This design was run with modified .lib files in place of the original ASAP7 PDK's. Gate delays, capacitances and power were changed (see the excerpt below), so these are not the results of the original ASAP7. The PDK's .lef, .gds and wire RC files are unchanged.

`config.mk`:
```
export PLATFORM = asap7
export DESIGN_NAME = stopwatch_ctrl_flat
export DESIGN_NICKNAME = d
export VERILOG_FILES = /design/src/rtl/stopwatch_pkg.sv /design/src/rtl/stopwatch_ctrl_if.sv /design/src/rtl/tick_prescaler.sv /design/src/rtl/stopwatch_ctrl.sv /design/src/flat_wrapper.sv
export SDC_FILE = /design/constraint.sdc
export NUM_CORES = 1
export LEC_CHECK = 0
export ABC_AREA = 1
export BC_NLDM_LIB_FILES = /design/modified/asap7sc7p5t_AO_RVT_FF_nldm_211120.lib /design/modified/asap7sc7p5t_INVBUF_RVT_FF_nldm_220122.lib /design/modified/asap7sc7p5t_OA_RVT_FF_nldm_211120.lib /design/modified/asap7sc7p5t_SIMPLE_RVT_FF_nldm_211120.lib /design/modified/asap7sc7p5t_SEQ_RVT_FF_nldm_220123.lib
export BUFFER_PORTS_ARGS = -buffer_cell BUFx3_ASAP7_75t_R
export CELL_PAD_IN_SITES_DETAIL_PLACEMENT = 0
export CELL_PAD_IN_SITES_GLOBAL_PLACEMENT = 1
export CORE_AREA = 1 1 10.4 10.6
export CORNER = BC
export CTS_CLUSTER_DIAMETER = 50
export DETAILED_ROUTE_END_ITERATION = 16
export DIE_AREA = 0 0 11.4 11.6
export GPL_ROUTABILITY_DRIVEN = 0
export PLACE_DENSITY_LB_ADDON = 0.1
export SLEW_MARGIN = 5
export SYNTH_ARGS = -nofsm -noshare
export SYNTH_HDL_FRONTEND = slang
export SYNTH_SLANG_ARGS = --single-unit
```
`constraint.sdc`:
```
# times in ps, capacitances in fF
create_clock -name clk -period 540 [get_ports clk]
set_clock_uncertainty 15 [all_clocks]
set_input_delay 108 -clock clk [delete_from_list [all_inputs] [get_ports clk]]
set_output_delay 108 -clock clk [all_outputs]
set_load 10 [all_outputs]
```
`src/rtl/stopwatch_pkg.sv`:
```
// Stopwatch controller shared definitions.
//   state_t     : controller state encoding
//   bcd_digit_t : one BCD digit
//   bcd4_t      : four BCD digits {d3,d2,d1,d0}
//   MAX_COUNT   : display value at which counting stops (99.99 s)
package stopwatch_pkg;

    typedef enum logic [2:0] {
        ST_IDLE,
        ST_RUN,
        ST_LAP,
        ST_STOP,
        ST_FULL
    } state_t;

    typedef logic [3:0] bcd_digit_t;
    typedef bcd_digit_t [3:0] bcd4_t;

    localparam logic [15:0] MAX_COUNT = 16'h9999;

endpackage

```
`src/rtl/stopwatch_ctrl_if.sv`:
```
// Stopwatch controller bus: buttons in, counter-chain handshake, display/status out.
//   btn_ss, btn_lr : one-cycle debounced button pulses
//   cnt_digits     : live BCD digits from the external counter chain
//   cnt_enb        : count enable to the least-significant BCD counter
//   cnt_clr        : synchronous clear to every BCD counter
//   disp_digits    : digits to display (frozen lap value or live count)
//   running, lap_active, overflow : status flags
// modport slave  : the controller
// modport master : the surrounding system (buttons, counter chain, display)
interface stopwatch_ctrl_if;

    logic        btn_ss;
    logic        btn_lr;
    logic [15:0] cnt_digits;
    logic        cnt_enb;
    logic        cnt_clr;
    logic [15:0] disp_digits;
    logic        running;
    logic        lap_active;
    logic        overflow;

    modport slave (
        input  btn_ss, btn_lr, cnt_digits,
        output cnt_enb, cnt_clr, disp_digits, running, lap_active, overflow
    );

    modport master (
        output btn_ss, btn_lr, cnt_digits,
        input  cnt_enb, cnt_clr, disp_digits, running, lap_active, overflow
    );

endinterface

```
`src/rtl/tick_prescaler.sv`:
```
// Divides the system clock down to the count tick.
//   clk, rst_n : clock, asynchronous active-low reset
//   run        : advance the count this cycle
//   clr        : force the count to 0 (wins over run)
//   tick       : high for the single cycle where a running count sits at DIV-1
// The count holds its phase whenever run is low, so a paused stopwatch
// resumes mid-tick instead of losing the partial interval.
module tick_prescaler #(
    parameter int DIV = 4  // must be >= 2
) (
    input  logic clk,
    input  logic rst_n,
    input  logic run,
    input  logic clr,
    output logic tick
);

    localparam int            W    = (DIV > 2) ? $clog2(DIV) : 1;
    localparam logic [W-1:0]  LAST = W'(DIV - 1);

    logic [W-1:0] count;

    // NOTE: sequential state is written only with non-blocking assignments so
    // every register samples pre-edge values regardless of block ordering.
    always_ff @(posedge clk or negedge rst_n) begin
        if (!rst_n) begin
            count <= '0;
        end else if (clr) begin
            count <= '0;
        end else if (run) begin
            if (count == LAST) count <= '0;
            else               count <= count + W'(1);
        end
    end

    assign tick = run && (count == LAST);

endmodule

```
`src/rtl/stopwatch_ctrl.sv`:
```
// Stopwatch controller: start/stop, lap freeze, reset-to-zero and 99.99 s stop,
// driving an external chain of four BCD counters.
//   clk, rst_n : clock, asynchronous active-low reset
//   bus        : stopwatch_ctrl_if.slave (buttons, counter chain, display, flags)
// Parameters CLK_HZ / TICK_HZ set the tick divider DIV = CLK_HZ/TICK_HZ (>= 2).
module stopwatch_ctrl
    import stopwatch_pkg::*;
#(
    parameter int CLK_HZ  = 100_000_000,
    parameter int TICK_HZ = 100
) (
    input  logic            clk,
    input  logic            rst_n,
    stopwatch_ctrl_if.slave bus
);

    localparam int DIV = CLK_HZ / TICK_HZ;

    state_t state;
    state_t state_nxt;
    bcd4_t  lap_reg;
    logic   lap_capture;
    logic   cnt_clr_q;
    logic   tick;
    logic   counting;
    logic   at_max;

    assign counting = (state == ST_RUN) || (state == ST_LAP);
    assign at_max   = (bus.cnt_digits == MAX_COUNT);

    tick_prescaler #(.DIV(DIV)) u_prescaler (
        .clk   (clk),
        .rst_n (rst_n),
        .run   (counting),
        .clr   (state == ST_IDLE),
        .tick  (tick)
    );

    // Button checks come before the overflow check so a same-cycle press
    // wins; btn_ss is always tested first so it beats btn_lr.
    // NOTE: every always_comb output gets a default before the case so no
    // path leaves it unassigned and no latch is inferred.
    always_comb begin
        state_nxt   = state;
        lap_capture = 1'b0;
        unique case (state)
            ST_IDLE: if (bus.btn_ss) state_nxt = ST_RUN;
            ST_RUN: begin
                if (bus.btn_ss) begin
                    state_nxt = ST_STOP;
                end else if (bus.btn_lr) begin
                    state_nxt   = ST_LAP;
                    lap_capture = 1'b1;
                end else if (tick && at_max) begin
                    state_nxt = ST_FULL;
                end
            end
            ST_LAP: begin
                if      (bus.btn_ss)     state_nxt = ST_STOP;
                else if (bus.btn_lr)     state_nxt = ST_RUN;
                else if (tick && at_max) state_nxt = ST_FULL;
            end
            ST_STOP: begin
                if      (bus.btn_ss) state_nxt = ST_RUN;
                else if (bus.btn_lr) state_nxt = ST_IDLE;
            end
            ST_FULL: if (bus.btn_lr) state_nxt = ST_IDLE;
            default: state_nxt = ST_IDLE;
        endcase
    end

    // cnt_clr resets high so the counter chain is cleared on the first edge
    // after reset release, then pulses once on every later entry into IDLE.
    always_ff @(posedge clk or negedge rst_n) begin
        if (!rst_n) begin
            state     <= ST_IDLE;
            lap_reg   <= '0;
            cnt_clr_q <= 1'b1;
        end else begin
            state     <= state_nxt;
            cnt_clr_q <= (state_nxt == ST_IDLE) && (state != ST_IDLE);
            if (lap_capture) lap_reg <= bus.cnt_digits;
        end
    end

    assign bus.cnt_enb     = tick && counting && !at_max;
    assign bus.cnt_clr     = cnt_clr_q;
    assign bus.disp_digits = (state == ST_LAP) ? lap_reg : bus.cnt_digits;
    assign bus.running     = counting;
    assign bus.lap_active  = (state == ST_LAP);
    assign bus.overflow    = (state == ST_FULL);

endmodule

```
`src/flat_wrapper.sv`:
```
// flat-port wrapper written by rule: the top's interface ports become plain ports
module stopwatch_ctrl_flat import stopwatch_pkg::*;
#(
    parameter int CLK_HZ  = 100_000_000,
    parameter int TICK_HZ = 100
)
  (clk, rst_n, bus_btn_ss, bus_btn_lr, bus_cnt_digits, bus_cnt_enb, bus_cnt_clr, bus_disp_digits, bus_running, bus_lap_active, bus_overflow);
  stopwatch_ctrl_if bus_i ();
  input  logic clk;
  input  logic rst_n;
  input wire logic [$bits(bus_i.btn_ss)-1:0] bus_btn_ss;
  input wire logic [$bits(bus_i.btn_lr)-1:0] bus_btn_lr;
  input wire logic [$bits(bus_i.cnt_digits)-1:0] bus_cnt_digits;
  output wire logic [$bits(bus_i.cnt_enb)-1:0] bus_cnt_enb;
  output wire logic [$bits(bus_i.cnt_clr)-1:0] bus_cnt_clr;
  output wire logic [$bits(bus_i.disp_digits)-1:0] bus_disp_digits;
  output wire logic [$bits(bus_i.running)-1:0] bus_running;
  output wire logic [$bits(bus_i.lap_active)-1:0] bus_lap_active;
  output wire logic [$bits(bus_i.overflow)-1:0] bus_overflow;
  assign bus_i.btn_ss = bus_btn_ss;
  assign bus_i.btn_lr = bus_btn_lr;
  assign bus_i.cnt_digits = bus_cnt_digits;
  assign bus_cnt_enb = bus_i.cnt_enb;
  assign bus_cnt_clr = bus_i.cnt_clr;
  assign bus_disp_digits = bus_i.disp_digits;
  assign bus_running = bus_i.running;
  assign bus_lap_active = bus_i.lap_active;
  assign bus_overflow = bus_i.overflow;
  stopwatch_ctrl #(.CLK_HZ(CLK_HZ), .TICK_HZ(TICK_HZ)) u_core (.clk(clk), .rst_n(rst_n), .bus(bus_i));
endmodule
```
`asap7_excerpts/config.mk`:
```
# From asap7/config.mk (excerpt)
# A value set with ?= is a default, which the design's own settings replace.
export DONT_USE_CELLS          = *x1p*_ASAP7* *xp*_ASAP7*
export DONT_USE_CELLS          += SDF* ICG*
export MIN_ROUTING_LAYER       ?= M2
export MIN_CLK_ROUTING_LAYER   ?= M4
export MAX_ROUTING_LAYER       ?= M7
```
`asap7_excerpts/tech.lef`:
```
# From asap7/lef/asap7_tech_1x_201209.lef (excerpt)
LAYER M1
  TYPE ROUTING ;
  DIRECTION VERTICAL ;
  PITCH 0.036 ;
  WIDTH 0.018 ;
END M1
LAYER M2
  TYPE ROUTING ;
  DIRECTION HORIZONTAL ;
  WIDTH 0.018 ;
  PITCH 0.045 0.036 ;
END M2
LAYER M3
  TYPE ROUTING ;
  DIRECTION VERTICAL ;
  PITCH 0.036 ;
  WIDTH 0.018 ;
END M3
LAYER M4
  TYPE ROUTING ;
  DIRECTION HORIZONTAL ;
  PITCH 0.048 ;
  WIDTH 0.024 ;
END M4
LAYER M5
  TYPE ROUTING ;
  DIRECTION VERTICAL ;
  PITCH 0.048 ;
  WIDTH 0.024 ;
END M5
LAYER M6
  TYPE ROUTING ;
  DIRECTION HORIZONTAL ;
  PITCH 0.064 ;
  WIDTH 0.032 ;
END M6
LAYER M7
  TYPE ROUTING ;
  DIRECTION VERTICAL ;
  PITCH 0.064 ;
  WIDTH 0.032 ;
  TYPE ROUTING ;
  DIRECTION VERTICAL ;
END M7
# From asap7/lef/asap7sc7p5t_28_R_1x_220121a.lef (excerpt)
SITE asap7sc7p5t
  CLASS CORE ;
  SIZE 0.054 BY 0.270 ;
END asap7sc7p5t
```
`asap7_excerpts/setRC.tcl`:
```
# From asap7/setRC.tcl (excerpt)
# kohm/um and fF/um, for estimates until the routed wires are extracted.
set_layer_rc -layer M2 -resistance 4.62311E-02 -capacitance 1.84542E-01
set_layer_rc -layer M3 -resistance 3.63251E-02 -capacitance 1.53955E-01
set_layer_rc -layer M4 -resistance 2.03083E-02 -capacitance 1.89434E-01
set_layer_rc -layer M5 -resistance 1.93005E-02 -capacitance 1.71593E-01
set_layer_rc -layer M6 -resistance 1.18619E-02 -capacitance 1.76146E-01
set_layer_rc -layer M7 -resistance 1.25311E-02 -capacitance 1.47030E-01
set_wire_rc -signal -resistance 3.23151E-02 -capacitance 1.73323E-01
set_wire_rc -clock -resistance 5.13971E-02 -capacitance 1.44549E-01
```
`asap7_excerpts/modified/cells.lib`:
```
/* Modified .lib (not the original ASAP7 values) */
/* Excerpt of the modified library that the flow read. It holds, for a selection of cell families,
   the type with the most instances after synthesis (run 1). Some cells of the worst setup path
   after layout (run 1) are included. Delay tables are given for some arcs of that path, cut to the
   rows and columns near its slews and loads. Where several tables fit an arc's edges, the slowest
   sets its delay; tables that set no delay on this path are left out. Further tables are examples,
   with their first few index points only. Units and nominal conditions, the same in each file, are
   given once. Other cells, attributes and tables are omitted. */
/* /design/modified/asap7sc7p5t_AO_RVT_FF_nldm_211120.lib (modified) */
library (asap7sc7p5t_AO_RVT_FF_nldm_211120) {
  delay_model : table_lookup;
  capacitive_load_unit (1,ff);
  leakage_power_unit : "1pW";
  time_unit : "1ps";
  voltage_unit : "1V";
  nom_voltage : 0.77;
  lu_table_template (delay_template_7x7_x1) {
    variable_1 : input_net_transition;
    variable_2 : total_output_net_capacitance;
  }
  cell (AO21x1_ASAP7_75t_R) {
    area : 0.08748;
    leakage_power () {
      value : 74.6337;
    }
    pin (Y) {
      direction : output;
      function : "(A1 * A2) + (B)";
      timing () {
        related_pin : "B";
        timing_sense : positive_unate;
        timing_type : combinational;
        when : "(!A1 * A2)";
        cell_fall (delay_template_7x7_x1) {
          index_1 ("20, 40");
          index_2 ("0.72, 1.44, 2.88");
          values ( \
            "28.0115, 31.4094, 37.2675", \
            "32.9783, 36.506, 42.4846" \
          );
        }
      }
    }
    pin (A1) {
      direction : input;
      capacitance : 0.496006;
    }
    pin (A2) {
      direction : input;
      capacitance : 0.507338;
    }
    pin (B) {
      direction : input;
      capacitance : 0.50757;
    }
  }
}
/* /design/modified/asap7sc7p5t_INVBUF_RVT_FF_nldm_220122.lib (modified) */
library (asap7sc7p5t_INVBUF_RVT_FF_nldm_211120) {
  lu_table_template (delay_template_7x7_x1) {
    variable_1 : input_net_transition;
    variable_2 : total_output_net_capacitance;
  }
  cell (BUFx2_ASAP7_75t_R) {
    area : 0.0729;
    leakage_power () {
      value : 73.9318;
    }
    pin (Y) {
      direction : output;
      function : "A";
    }
    pin (A) {
      direction : input;
      capacitance : 0.582812;
    }
  }
  cell (BUFx3_ASAP7_75t_R) {
    area : 0.08748;
    pin (Y) {
      direction : output;
      function : "A";
      timing () {
        related_pin : "A";
        timing_sense : positive_unate;
        timing_type : combinational;
        cell_fall (delay_template_7x7_x1) {
          index_1 ("10, 20");
          index_2 ("5.76, 11.52");
          values ( \
            "26.8034, 33.9068", \
            "31.3701, 38.4924" \
          );
        }
      }
    }
    pin (A) {
      direction : input;
      capacitance : 0.700448;
    }
  }
  cell (INVx1_ASAP7_75t_R) {
    area : 0.04374;
    leakage_power () {
      value : 14.3511;
    }
    pin (Y) {
      direction : output;
      function : "!A";
    }
    pin (A) {
      direction : input;
      capacitance : 0.546973;
    }
  }
  cell (INVx2_ASAP7_75t_R) {
    area : 0.05832;
    pin (Y) {
      direction : output;
      function : "!A";
      timing () {
        related_pin : "A";
        timing_sense : negative_unate;
        timing_type : combinational;
        cell_rise (delay_template_7x7_x1) {
          index_1 ("20, 40, 80, 160");
          index_2 ("2.88, 5.76, 11.52");
          values ( \
            "14.6418, 20.5906, 30.5096", \
            "19.4364, 27.5081, 39.4464", \
            "26.2135, 36.963, 53.1148", \
            "35.6194, 50.1622, 71.9996" \
          );
        }
      }
    }
    pin (A) {
      direction : input;
      capacitance : 1.05636;
    }
  }
}
/* /design/modified/asap7sc7p5t_OA_RVT_FF_nldm_211120.lib (modified) */
library (asap7sc7p5t_OA_RVT_FF_nldm_211120) {
  lu_table_template (delay_template_7x7_x1) {
    variable_1 : input_net_transition;
    variable_2 : total_output_net_capacitance;
  }
  cell (OA21x2_ASAP7_75t_R) {
    area : 0.10206;
    leakage_power () {
      value : 72.2197;
    }
    pin (Y) {
      direction : output;
      function : "(A1 * B) + (A2 * B)";
      timing () {
        related_pin : "A1";
        timing_sense : positive_unate;
        timing_type : combinational;
        cell_rise (delay_template_7x7_x1) {
          index_1 ("5, 10, 20");
          index_2 ("1.44, 2.88, 5.76");
          values ( \
            "21.9343, 25.4833, 31.5623", \
            "23.9839, 27.5337, 33.608", \
            "27.9134, 31.4266, 37.4886" \
          );
        }
      }
    }
    pin (A1) {
      direction : input;
      capacitance : 0.69256;
    }
    pin (A2) {
      direction : input;
      capacitance : 0.726309;
    }
    pin (B) {
      direction : input;
      capacitance : 0.71268;
    }
  }
}
/* /design/modified/asap7sc7p5t_SIMPLE_RVT_FF_nldm_211120.lib (modified) */
library (asap7sc7p5t_SIMPLE_RVT_FF_nldm_250407) {
  lu_table_template (delay_template_7x7) {
    variable_1 : input_net_transition;
    variable_2 : total_output_net_capacitance;
  }
  power_lut_template (power_template_7x7) {
    variable_1 : input_transition_time;
    variable_2 : total_output_net_capacitance;
  }
  cell (AND3x1_ASAP7_75t_R) {
    area : 0.08748;
    cell_leakage_power : 36.7549;
    leakage_power () {
      value : 36.7549;
    }
    pin (Y) {
      direction : output;
      function : "(A * B * C)";
      timing () {
        related_pin : "A";
        timing_sense : positive_unate;
        timing_type : combinational;
        cell_rise (delay_template_7x7) {
          index_1 ("5, 10");
          index_2 ("0.72, 1.44");
          values ( \
            "29.824, 34.6711", \
            "32.2016, 37.0218" \
          );
        }
      }
    }
    pin (A) {
      direction : input;
      capacitance : 0.725187;
    }
    pin (B) {
      direction : input;
      capacitance : 0.679816;
    }
    pin (C) {
      direction : input;
      capacitance : 0.716413;
    }
  }
  cell (NAND2x1_ASAP7_75t_R) {
    area : 0.08748;
    cell_leakage_power : 51.8462;
    leakage_power () {
      value : 51.8462;
    }
    pin (Y) {
      direction : output;
      function : "(!A) + (!B)";
      internal_power () {
        related_pin : "B";
        rise_power (power_template_7x7) {
          index_1 ("5, 10");
          index_2 ("0.72, 1.44, 2.88");
          values ( \
            "0.258992, 0.283162, 0.305277", \
            "0.236216, 0.257186, 0.281577" \
          );
        }
      }
    }
    pin (A) {
      direction : input;
      capacitance : 0.841604;
    }
    pin (B) {
      direction : input;
      capacitance : 0.842829;
    }
  }
  cell (NAND2x2_ASAP7_75t_R) {
    area : 0.1458;
    pin (Y) {
      direction : output;
      function : "(!A) + (!B)";
      timing () {
        related_pin : "B";
        timing_sense : negative_unate;
        timing_type : combinational;
        cell_rise (delay_template_7x7) {
          index_1 ("10, 20, 40");
          index_2 ("1.44, 2.88, 5.76");
          values ( \
            "12.3598, 15.6654, 21.9203", \
            "15.8657, 20.2251, 27.1721", \
            "21.0143, 26.6807, 35.7993" \
          );
        }
      }
    }
    pin (A) {
      direction : input;
      capacitance : 1.63729;
    }
    pin (B) {
      direction : input;
      capacitance : 1.73297;
    }
  }
  cell (NOR2x1_ASAP7_75t_R) {
    area : 0.08748;
    cell_leakage_power : 45.4142;
    leakage_power () {
      value : 45.4142;
    }
    pin (Y) {
      direction : output;
      function : "(!A * !B)";
      internal_power () {
        related_pin : "B";
        rise_power (power_template_7x7) {
          index_1 ("5, 10");
          index_2 ("0.72, 1.44");
          values ( \
            "0.541983, 0.554508", \
            "0.528057, 0.538444" \
          );
        }
      }
    }
    pin (A) {
      direction : input;
      capacitance : 1.20928;
    }
    pin (B) {
      direction : input;
      capacitance : 1.22565;
    }
  }
  cell (NOR2x2_ASAP7_75t_R) {
    area : 0.1458;
    pin (Y) {
      direction : output;
      function : "(!A * !B)";
      timing () {
        related_pin : "B";
        timing_sense : negative_unate;
        timing_type : combinational;
        cell_fall (delay_template_7x7) {
          index_1 ("40, 80");
          index_2 ("1.44, 2.88");
          values ( \
            "18.1075, 23.5867", \
            "23.0591, 30.2567" \
          );
        }
      }
    }
    pin (A) {
      direction : input;
      capacitance : 2.34022;
    }
    pin (B) {
      direction : input;
      capacitance : 2.4715;
    }
  }
  cell (OR4x1_ASAP7_75t_R) {
    area : 0.10206;
    cell_leakage_power : 35.5109;
    leakage_power () {
      value : 35.5109;
    }
    pin (Y) {
      direction : output;
      function : "(A) + (B) + (C) + (D)";
      timing () {
        related_pin : "A";
        timing_sense : positive_unate;
        timing_type : combinational;
        cell_rise (delay_template_7x7) {
          index_1 ("5, 10, 20");
          index_2 ("0.72, 1.44");
          values ( \
            "16.3119, 19.6799", \
            "18.6426, 22.0147", \
            "21.8554, 25.2947" \
          );
        }
      }
    }
    pin (A) {
      direction : input;
      capacitance : 0.558391;
    }
    pin (B) {
      direction : input;
      capacitance : 0.521598;
    }
    pin (C) {
      direction : input;
      capacitance : 0.520484;
    }
    pin (D) {
      direction : input;
      capacitance : 0.535877;
    }
  }
  cell (TIEHIx1_ASAP7_75t_R) {
    area : 0.04374;
    cell_leakage_power : 0.700525;
    leakage_power () {
      value : 0.700525;
    }
    pin (H) {
      direction : output;
      function : "1";
    }
  }
  cell (XOR2x1_ASAP7_75t_R) {
    area : 0.17496;
    cell_leakage_power : 109.876;
    leakage_power () {
      value : 109.876;
    }
    pin (Y) {
      direction : output;
      function : "(A * !B) + (!A * B)";
      timing () {
        related_pin : "A";
        timing_sense : non_unate;
        timing_type : combinational;
        cell_rise (delay_template_7x7) {
          index_1 ("5, 10, 20");
          index_2 ("0.72, 1.44");
          values ( \
            "13.1982, 16.4015", \
            "15.0366, 18.2544", \
            "17.8784, 21.5977" \
          );
        }
      }
    }
    pin (A) {
      direction : input;
      capacitance : 1.5134;
    }
    pin (B) {
      direction : input;
      capacitance : 1.51026;
    }
  }
}
/* /design/modified/asap7sc7p5t_SEQ_RVT_FF_nldm_220123.lib (modified) */
library (asap7sc7p5t_SEQ_RVT_FF_nldm_220123) {
  lu_table_template (delay_template_7x7) {
    variable_1 : input_net_transition;
    variable_2 : total_output_net_capacitance;
  }
  power_lut_template (passive_power_template_7x1) {
    variable_1 : input_transition_time;
  }
  cell (DFFASRHQNx1_ASAP7_75t_R) {
    area : 0.37908;
    leakage_power () {
      value : 144.91;
    }
    pin (QN) {
      direction : output;
      function : "IQN";
      timing () {
        related_pin : "CLK";
        timing_sense : non_unate;
        timing_type : rising_edge;
        cell_fall (delay_template_7x7) {
          index_1 ("20, 40, 80");
          index_2 ("2.88, 5.76");
          values ( \
            "103.731, 123.282", \
            "112.131, 131.697", \
            "123.319, 142.877" \
          );
        }
      }
    }
    pin (CLK) {
      direction : input;
      capacitance : 0.422648;
      internal_power () {
        when : "(!D * !RESETN * !SETN * !QN)";
        rise_power (passive_power_template_7x1) {
          index_1 ("5, 10");
          values ( \
            "0.244185, 0.240652" \
          );
        }
      }
    }
    pin (D) {
      direction : input;
      capacitance : 0.52368;
    }
    pin (RESETN) {
      direction : input;
      capacitance : 0.674444;
    }
    pin (SETN) {
      direction : input;
      capacitance : 0.978146;
    }
    ff (IQN,IQNN) {
      clear : "!SETN";
      clocked_on : "CLK";
      next_state : "!D";
      preset : "!RESETN";
    }
  }
}
```
The following results are with the modified .lib, not the original.
Use of the excerpt's cells after synthesis (run 1).
Cells by type: NAND2x1 (count 51, area of all instances 4.461 µm²); NOR2x1 (count 48, area of all instances 4.199 µm²); INVx1 (count 42, area of all instances 1.837 µm²); DFFASRHQNx1 (count 40, area of all instances 15.163 µm²); AO21x1 (count 25, area of all instances 2.187 µm²); OA21x2 (count 23, area of all instances 2.347 µm²); AND3x1 (count 14, area of all instances 1.225 µm²); BUFx2 (count 7, area of all instances 0.510 µm²); NAND2x2 (count 5, area of all instances 0.729 µm²); OR4x1 (count 4, area of all instances 0.408 µm²); INVx2 (count 4, area of all instances 0.233 µm²); NOR2x2 (count 3, area of all instances 0.437 µm²); BUFx3 (count 3, area of all instances 0.262 µm²); XOR2x1 (count 1, area of all instances 0.175 µm²); TIEHIx1 (count 1, area of all instances 0.044 µm²); types not in the excerpt (16) (count 36, area of all instances 4.986 µm²); all cells (count 307, area of all instances 39.206 µm²).

Slew, load and delay along the final worst setup path (run 1). Loads are pin plus wire capacitance. Wire resistance can move a delay away from a plain table lookup.

Path kind: reg2out. Launch clock arrival: 58.4 ps.

Arcs: DFFASRHQNx1 (arc CLK->QN, edges rise->fall, wire delay to the input 0.0 ps, slew at the input 35.5 ps, fanout 4, load capacitance 4.09 fF, arc delay 118.3 ps, arrival at the output 176.7 ps); INVx2 (arc A->Y, edges fall->rise, wire delay to the input 0.4 ps, slew at the input 69.1 ps, fanout 5, load capacitance 6.22 fF, arc delay 35.3 ps, arrival at the output 212.4 ps); NOR2x2 (arc B->Y, edges rise->fall, wire delay to the input 0.8 ps, slew at the input 45.2 ps, fanout 1, load capacitance 1.83 fF, arc delay 20.2 ps, arrival at the output 233.4 ps); NAND2x2 (arc B->Y, edges fall->rise, wire delay to the input 0.2 ps, slew at the input 37.5 ps, fanout 3, load capacitance 3.19 fF, arc delay 26.7 ps, arrival at the output 260.3 ps); BUFx3 (arc A->Y, edges rise->rise, wire delay to the input 0.2 ps, slew at the input 48.3 ps, fanout 18, load capacitance 17.35 fF, arc delay 50.0 ps, arrival at the output 310.5 ps); NOR2x1 (arc B->Y, edges rise->fall, wire delay to the input 6.5 ps, slew at the input 63.6 ps, fanout 1, load capacitance 0.64 fF, arc delay 20.1 ps, arrival at the output 337.0 ps); AO21x1 (arc B->Y, edges fall->fall, wire delay to the input 0.1 ps, slew at the input 24.7 ps, fanout 1, load capacitance 0.84 fF, arc delay 29.7 ps, arrival at the output 366.8 ps); BUFx3 (arc A->Y, edges fall->fall, wire delay to the input 0.1 ps, slew at the input 13.5 ps, fanout 1, load capacitance 10.12 fF, arc delay 33.2 ps, arrival at the output 400.1 ps).

Data arrival time: 401.0 ps. Required time: 417.0 ps. Path slack: 16.0 ps.

The following results are with the modified .lib, not the original.
==> results.txt, run 1 <==
* Total half-perimeter wirelength after legalization and detailed placement: 556 um
- Synthesized cell area: 39.2 um2
* Antenna diode count: 0
- Crit path kind: reg -> out
* Starting DRT DRC Count: 53
- Buffers inserted during clock tree synthesis total 5.
- Total number of vias: 2777
- In this run, post-CTS repair resized a total of 0 instances.
- Area contributors post-synth: DFFASRHQNx1_ASAP7_75t_R 39%, NAND2x1_ASAP7_75t_R 11%, NOR2x1_ASAP7_75t_R 11%, OA21x2_ASAP7_75t_R 6.0%, AO21x1_ASAP7_75t_R 5.6%
- Setup slack of the critical path after layout: 16.0 ps
- The share of synthesized area in the top cell type comes to 0.387.
* Synthesis-stage register bit count: 40
* YS warnings: 1
- The final layout contains routed wiring with a total length of 742 um.
- Number of DRC violations after detailed routing: 0
- Power spread over the standard cell area amounts to 10900 nW/um2.
- Remaining antenna violation count after routing: 0
- Min-delay worst type: in -> async
- Time the final worst path needs with I/O delays and setup: 524 ps
- Critical path, cell by cell: INVx2 > NOR2x2 > NAND2x2 > BUFx3 > NOR2x1 > AO21x1 > BUFx3
* Area of all placed cells without fillers: 46.7 um2
* TritonCTS clock tree: done
- Crit end category: primary output
- Relative to the synthesized area, the layout overhead comes to 19.2%.
* Post-synthesis sequential area ratio: 0.387
* Number of flip-flops under the largest register name: 20
- Ratio of cells with drive above 1 in the final layout: 0.247
* Clk buf depth: 2
- In the post-synthesis netlist, the cell with the most instances is NAND2x1_ASAP7_75t_R.
* Peak per-stage delay on the critical path: 118 ps
- Status: complete, no violations
- Kind of start point of the critical path: flip-flop
- Entering global routing, the biggest net connects 41 pins.
- The die is 11.4 um wide.
- Net count of the finished layout: 408
* Clock Pin Slew Worst Setup and Hold Paths: 37 ps
- Commonest cells post-synth: 51 x NAND2x1_ASAP7_75t_R, 48 x NOR2x1_ASAP7_75t_R, 42 x INVx1_ASAP7_75t_R
* Relative slew slack: 0.631
- I/O pin cnt: 41
- For the pin with the worst max-slew slack, the measured transition is 118 ps.
- Fin Setup TNS: 0 ps
- Count of H-tree levels built during CTS: 2
- Fin util: 0.529
- Of the available clock period, the critical path in the final layout requires 0.970.
- The most used flip-flop cell after synthesis is DFFASRHQNx1_ASAP7_75t_R.
* Distinct cells, synth: 31
* Number of buffers added on ports: 40
- The initial utilization of the core area, before any placement, comes to 0.444.
- Number of buffers added to fix hold violations after cts: 0
* Overall power: 0.000510 W
* Placement-stage cell area: 46.1 um2
- Worst IR Drop VDD: 0.00254 V
- CP most frequent cell: BUFx3_ASAP7_75t_R
* Number of setup buffers added after CTS: 0
- Row count: 35
* Static Leak: 16.9 nW
- Share of async-settable or async-resettable flops after synthesis: 1.00
- DRT Pass-1 Iters: 2
- After global routing the overflow that remains totals 0.
- Slew Viols, Final: 0
- OpenSTA, run right after detailed placement, puts the worst setup slack at 95.2 ps.
* Max cap viols: 0
* Data arrival time of the critical path: 401 ps
* CP required: 417 ps
- Die ar.: 132 um2
- The first global-routing pass estimated 1230 um of wire.
- The average instance in the mapped netlist occupies 0.128 um2.
* Biggest fanout along the worst timing path: 18
* Cell at the slowest stage of the critical path: DFFASRHQNx1_ASAP7_75t_R
- Avg Vias per Cell: 6.05
- The tree built by TritonCTS fans out to 40 sinks.
- The synthesized design spends more area on one cell type than any other, namely DFFASRHQNx1_ASAP7_75t_R.
- The die is 11.6 um tall.
- Clock latency on the worst-skew pair, taken at its later pin, is 59 ps.
* Number of global-route vias before repair: 2610
- Static timing analysis puts the maximum clock frequency at 1910 MHz.
* Global routing usage summed across all routing layers: 0.0705
- The number of failing hold endpoints at the final stage was 0.
- Setup violations remaining at the end of the flow were counted as 0.
* Average routed wire per standard cell: 1.62 um
- Synthesis produced 307 cells.
- The cell sitting at the root of the clock tree is a BUFx2_ASAP7_75t_R.
- In this run the standard cell core region covers 88.3 um2.
- Unrepaired setup endpoints after global routing: no
cells by family after synthesis:
kind of cell / count (synthesis) / share of synthesized area
buffers and inverters: 56 / 0.0725
other: 1 / 0.00112
AO/OA/AOI/OAI: 66 / 0.177
AND/OR/NAND/NOR: 142 / 0.354
XOR/XNOR: 2 / 0.00855
flip-flops: 40 / 0.387
metrics by stage:
stage | hold slack, ps | cells
floorplan | 40.6 | 346
global placement | 72.5 | 451
detailed placement | 73.4 | 451
CTS | 16.1 | 459
global route | 14.5 | 459
finish | 15.5 | 459
routing by layer:
layer | share of wire | GRT usage | up-vias | wire [um]
M7 | 0 | 0 | - | 0
M6 | 0 | 0 | 0 | 0
M5 | 0.026 | 0.0171 | 0 | 19
M4 | 0.084 | 0.0290 | 26 | 62
M3 | 0.49 | 0.144 | 107 | 367
M2 | 0.39 | 0.153 | 1549 | 293
M1 | - | - | 1095 | -
critical path: cells and delay by family (launching register included):
family	cells	cell delay, ps
buffers and inverters	3	118
DFF	1	118
AOI/OAI and AO/OA	1	30
and+or+nand+nor	3	67
cells in the final DEF (no fill, tap or decap):
cell | synthesis | final
AND2x2_ASAP7_75t_R | 2 | 2
AND2x4_ASAP7_75t_R | 1 | 1
AND3x1_ASAP7_75t_R | 14 | 14
AO21x1_ASAP7_75t_R | 25 | 25
AO221x1_ASAP7_75t_R | 1 | 1
AOI211x1_ASAP7_75t_R | 2 | 2
AOI21x1_ASAP7_75t_R | 2 | 2
AOI221x1_ASAP7_75t_R | 1 | 1
BUFx2_ASAP7_75t_R | 7 | 5
BUFx3_ASAP7_75t_R | 3 | 45
BUFx8_ASAP7_75t_R | 0 | 1
DFFASRHQNx1_ASAP7_75t_R | 40 | 40
INVx1_ASAP7_75t_R | 42 | 44
INVx2_ASAP7_75t_R | 4 | 4
NAND2x1_ASAP7_75t_R | 51 | 51
NAND2x2_ASAP7_75t_R | 5 | 5
NAND3x1_ASAP7_75t_R | 7 | 7
NAND3x2_ASAP7_75t_R | 1 | 1
NOR2x1_ASAP7_75t_R | 48 | 48
NOR2x2_ASAP7_75t_R | 3 | 3
NOR3x1_ASAP7_75t_R | 2 | 2
OA211x2_ASAP7_75t_R | 3 | 3
OA21x2_ASAP7_75t_R | 23 | 23
OAI21x1_ASAP7_75t_R | 7 | 7
OAI22x1_ASAP7_75t_R | 2 | 2
OR2x2_ASAP7_75t_R | 2 | 2
OR3x1_ASAP7_75t_R | 1 | 1
OR4x1_ASAP7_75t_R | 4 | 4
OR5x1_ASAP7_75t_R | 1 | 1
TIEHIx1_ASAP7_75t_R | 1 | 40
XNOR2x2_ASAP7_75t_R | 1 | 1
XOR2x1_ASAP7_75t_R | 1 | 1
layout make-up:
| type | count | area (um2) |
|---|---|---|
| tap | 70 | 2.04 |
| multi-input combinational | 210 | 21.2 |
| timing repair buffer | 45 | 3.94 |
| sequential | 40 | 15.2 |
| fill | 517 | 41.5 |
| inverter | 46 | 2.07 |
| tie | 40 | 1.75 |
| clock buffer | 6 | 0.539 |
| clock inverter | 2 | 0.0875 |
worst paths after layout:
| kind | startpoint | end | slack [ps] | cells after the start |
|---|---|---|---|---|
| max in group asynchronous | rst_n | u_core.bus.cnt_clr$_DFF_PN1_ | 411 | 1 |
| min in group clk | bus_cnt_digits[6] | u_core.lap_reg[6]$_DFFE_PN0P_ | 40 | 2 |
| setup / recovery | u_core.state[2]$_DFF_PN0_ | bus_disp_digits[10] | 16 | 7 |
| setup reg to reg | u_core.state[0]$_DFF_PN0_ | u_core.u_prescaler.count[1]$_DFFE_PN0P_ | 93 | 7 |
| hold reg to reg | u_core.u_prescaler.count[17]$_DFFE_PN0P_ | u_core.u_prescaler.count[17]$_DFFE_PN0P_ | 72 | 1 |
| hold / removal | rst_n | u_core.u_prescaler.count[17]$_DFFE_PN0P_ | 16 | 1 |
power by group:
part | internal [W] | leakage, nW | switching (W)
clock network | 0.0000173 | 0.329 | 0.0000334
registers | 0.0000969 | 3.38 | 0.0000302
logic | 0.000130 | 13.2 | 0.000202
Power figures use the tool's default switching activity.
==> run 2, diff against run 1 <==
- CORE_AREA: 1 1 10.4 10.6 -> 1 1 14.2 7.9
- DIE_AREA: 0 0 11.4 11.6 -> 0 0 15.2 8.9
The following results are with the modified .lib, not the original.
==> run 2 against run 1 <==
  * Worst setup slack improved by 5.5 ps
  * Flip-flop and latch count unchanged
  * First-iteration DRC count increased by 60%
  * Via count grew 2.5%
  * Sequential share of layout area up 0.14 points
  * Sequential power about the same
  * Register-to-register slack about the same
  * Global-route usage is 0.35 points higher
  * Power increased by 1.9%
  * Largest cell class unchanged
  * Clock power up 16%
==> results.txt, run 2 (synthesis gave the netlist of run 1 again) <==
* Time the final worst path needs with I/O delays and setup: 519 ps
- For the pin with the worst max-slew slack, the measured transition is 131 ps.
- Slew Viols, Final: 0
* Floorplan core area: 88.6 um2
- The run finished with clean final reports.
* Number of clock buffers inserted by TritonCTS: 5
* Max cap viols: 0
- For this configuration, the core starts out at a cell density of 0.443.
- Fillers: 484
- Instance count after placement with tap cells included: 431
- Portion of total power attributed to combinational logic: 0.642
- Delay-heaviest family, CP: simple AND/OR/NAND/NOR gates
- The slowest stage of the critical path is the DFFASRHQNx1_ASAP7_75t_R cell.
- Total half-perimeter wirelength after legalization and detailed placement: 593 um
* Peak per-stage delay on the critical path: 118 ps
* DRT Pass-1 Iters: 4
- Net switching power: 0.000268 W
- During I/O placement, the number of pins put on the boundary was 41.
* Global routing usage summed across all routing layers: 0.0739
- Buf+Inv Stages, Crit Path: 1
- Fin Setup TNS: 0 ps
* Number of buffers added on ports: 40
* WL final: 770 um
- Setup violations remaining at the end of the flow were counted as 0.
- Of all nets on the critical path, the largest fanout is 5.
- Portion of total power attributed to the clock network: 0.113
* Total number of vias: 2847
- Antenna diode count: 0
- The critical path in this run is classified as reg -> out.
- Die Y: 8.90 um
* Crit end category: primary output
* Register share of total power: 0.245
* Commonest non-fill, non-tap cells in the layout: 51 x NAND2x1_ASAP7_75t_R, 48 x NOR2x1_ASAP7_75t_R, 46 x BUFx3_ASAP7_75t_R, 43 x INVx1_ASAP7_75t_R
- The worst hold path belongs to the class in -> async.
- Setup repair after global routing left no endpoint under its margin.
- For this design the ratio of total power to cell area is 11200 nW/um2.
- Net Sw Frac: 0.516
- Clock latency on the worst-skew pair, taken at its later pin, is 64 ps.
* CP most frequent cell: NOR2x1_ASAP7_75t_R
* Kind of start point of the critical path: flip-flop
* Number of DRC violations after detailed routing: 0
* CP required: 417 ps
- The die is 15.2 um wide.
* Net count of the finished layout: 410
- # clock sinks: 40
* Wire length of the first global-routing pass: 1250 um
- Once detail routing completed, the nets flagged for antenna violations numbered 0.
- Clk Tree Root Cell: BUFx4_ASAP7_75t_R
* Row count: 25
- Leaving out fill and tap cells, the most frequent cell in the layout is NAND2x1_ASAP7_75t_R.
- Tcrit/Tclk final: 0.960
- Count of H-tree levels built during CTS: 2
- In the routed layout, each cell is associated on average with a via count of 6.46.
- Number of buffers added to fix hold violations after cts: 0
* Fin cells: 441
- After detailed routing, the average wire length per cell comes to 1.75 um.
* Total grt overflow: 0
* Critical path, cell by cell: NAND2x1 > NOR2x1 > NAND2x1 > NOR2x1 > NAND3x2 > NOR2x1 > BUFx3
* Die ar.: 135 um2
- Starting DRT DRC Count: 85
- Worst hold margin: 13.2 ps
- TritonCTS built the clock tree.
- The analysis attributes to cell leakage a power of 17.4 nW.
- The number of failing hold endpoints at the final stage was 0.
- Maximum number of pins on one net before global-route repair: 41
- Clock-pin slew was measured on the worst setup and hold paths at 24 ps.
- The register with the most flip-flops in the layout has 20 of them.
* Worst IR Drop VDD: 0.00236 V
- In this run the tightest slew margin relative to its limit is 0.591.
* Area overhead of the layout relative to synthesis: 18.7%
* Total internal power: 0.000251 W
- No sink is reached through more buffers than the 2 on the longest clock path.
* Ratio of cells with drive above 1 in the final layout: 0.253
* Data arrival time of the critical path: 396 ps
* Peak clock frequency supported by timing: 1930 MHz
* Number of global-route vias before repair: 2553
-- run 2: worst paths after layout --
path                                                           from                                      end  slack (ps)  depth (start not counted)
max reg2reg                               u_core.state[0]$_DFF_PN0_  u_core.u_prescaler.count[1]$_DFFE_PN0P_          94                          7
min reg2reg                 u_core.u_prescaler.count[5]$_DFFE_PN0P_  u_core.u_prescaler.count[5]$_DFFE_PN0P_          74                          2
min in group clk                                 bus_cnt_digits[13]           u_core.lap_reg[13]$_DFFE_PN0P_          38                          2
max                        u_core.u_prescaler.count[15]$_DFFE_PN0P_                              bus_cnt_enb          21                          7
min                                                           rst_n            u_core.lap_reg[2]$_DFFE_PN0P_          13                          1
max in group asynchronous                                     rst_n             u_core.bus.cnt_clr$_DFF_PN1_         412                          1
-- run 2: routing by layer --
| layer | up-vias | global-route usage | routed length (um) |
|---|---|---|---|
| M4 | 36 | 0.0283 | 66 |
| M7 | - | 0 | 0 |
| M3 | 161 | 0.110 | 291 |
| M1 | 1100 | - | - |
| M6 | 0 | 0 | 0 |
| M2 | 1550 | 0.206 | 385 |
| M5 | 0 | 0.0197 | 27 |
-- run 2: worst register-to-register path: stages (launching register included) --
cell and delay, ps:
DFFASRHQNx1_ASAP7_75t_R 132, NAND2x1_ASAP7_75t_R 56, NOR2x1_ASAP7_75t_R 60, INVx2_ASAP7_75t_R 44, AO21x1_ASAP7_75t_R 42, NOR2x1_ASAP7_75t_R 21, INVx1_ASAP7_75t_R 15, AND3x1_ASAP7_75t_R 36
-- run 2: area by class of cell --
| cell class | instances | area (um2) | area share |
|---|---|---|---|
| multi-input combinational | 210 | 21.2 | 0.455 |
| sequential | 40 | 15.2 | 0.326 |
| timing repair buffer | 47 | 4.17 | 0.0896 |
| inverter | 46 | 2.07 | 0.0445 |
| tie | 40 | 1.75 | 0.0376 |
| tap | 50 | 1.46 | 0.0313 |
| clock buffer | 6 | 0.656 | 0.0141 |
| clock inverter | 2 | 0.117 | 0.00251 |
-- run 2: repair_timing --
item | in CTS | in global routing
resized for setup | 0 | 0
setup endpoints to repair | 0 | 5
setup buffers | 0 | 2
-- run 2: stage by stage --
stage                     worst slack (ps)  area, um2  power, W   util
final                                 21.5       46.5  0.000519  0.525
after global routing                  4.24       46.5  0.000539  0.525
after CTS                             13.0       46.4  0.000523  0.523
after detailed placement              93.3       45.6  0.000463  0.515
after global placement                96.4       45.6  0.000463  0.515
after floorplan                       70.2       40.9  0.000404      -
-- run 2: power by group through the flow --
| stage | Sequential [W] | Clock, W | Combinational, W |
|---|---|---|---|
| after global routing | 0.000130 | 0.0000633 | 0.000346 |
| after detailed placement | 0.000129 | 0 | 0.000334 |
| after floorplan | 0.000123 | 0 | 0.000281 |
| after global placement | 0.000130 | 0 | 0.000333 |
| final | 0.000127 | 0.0000587 | 0.000333 |
| after CTS | 0.000128 | 0.0000603 | 0.000335 |
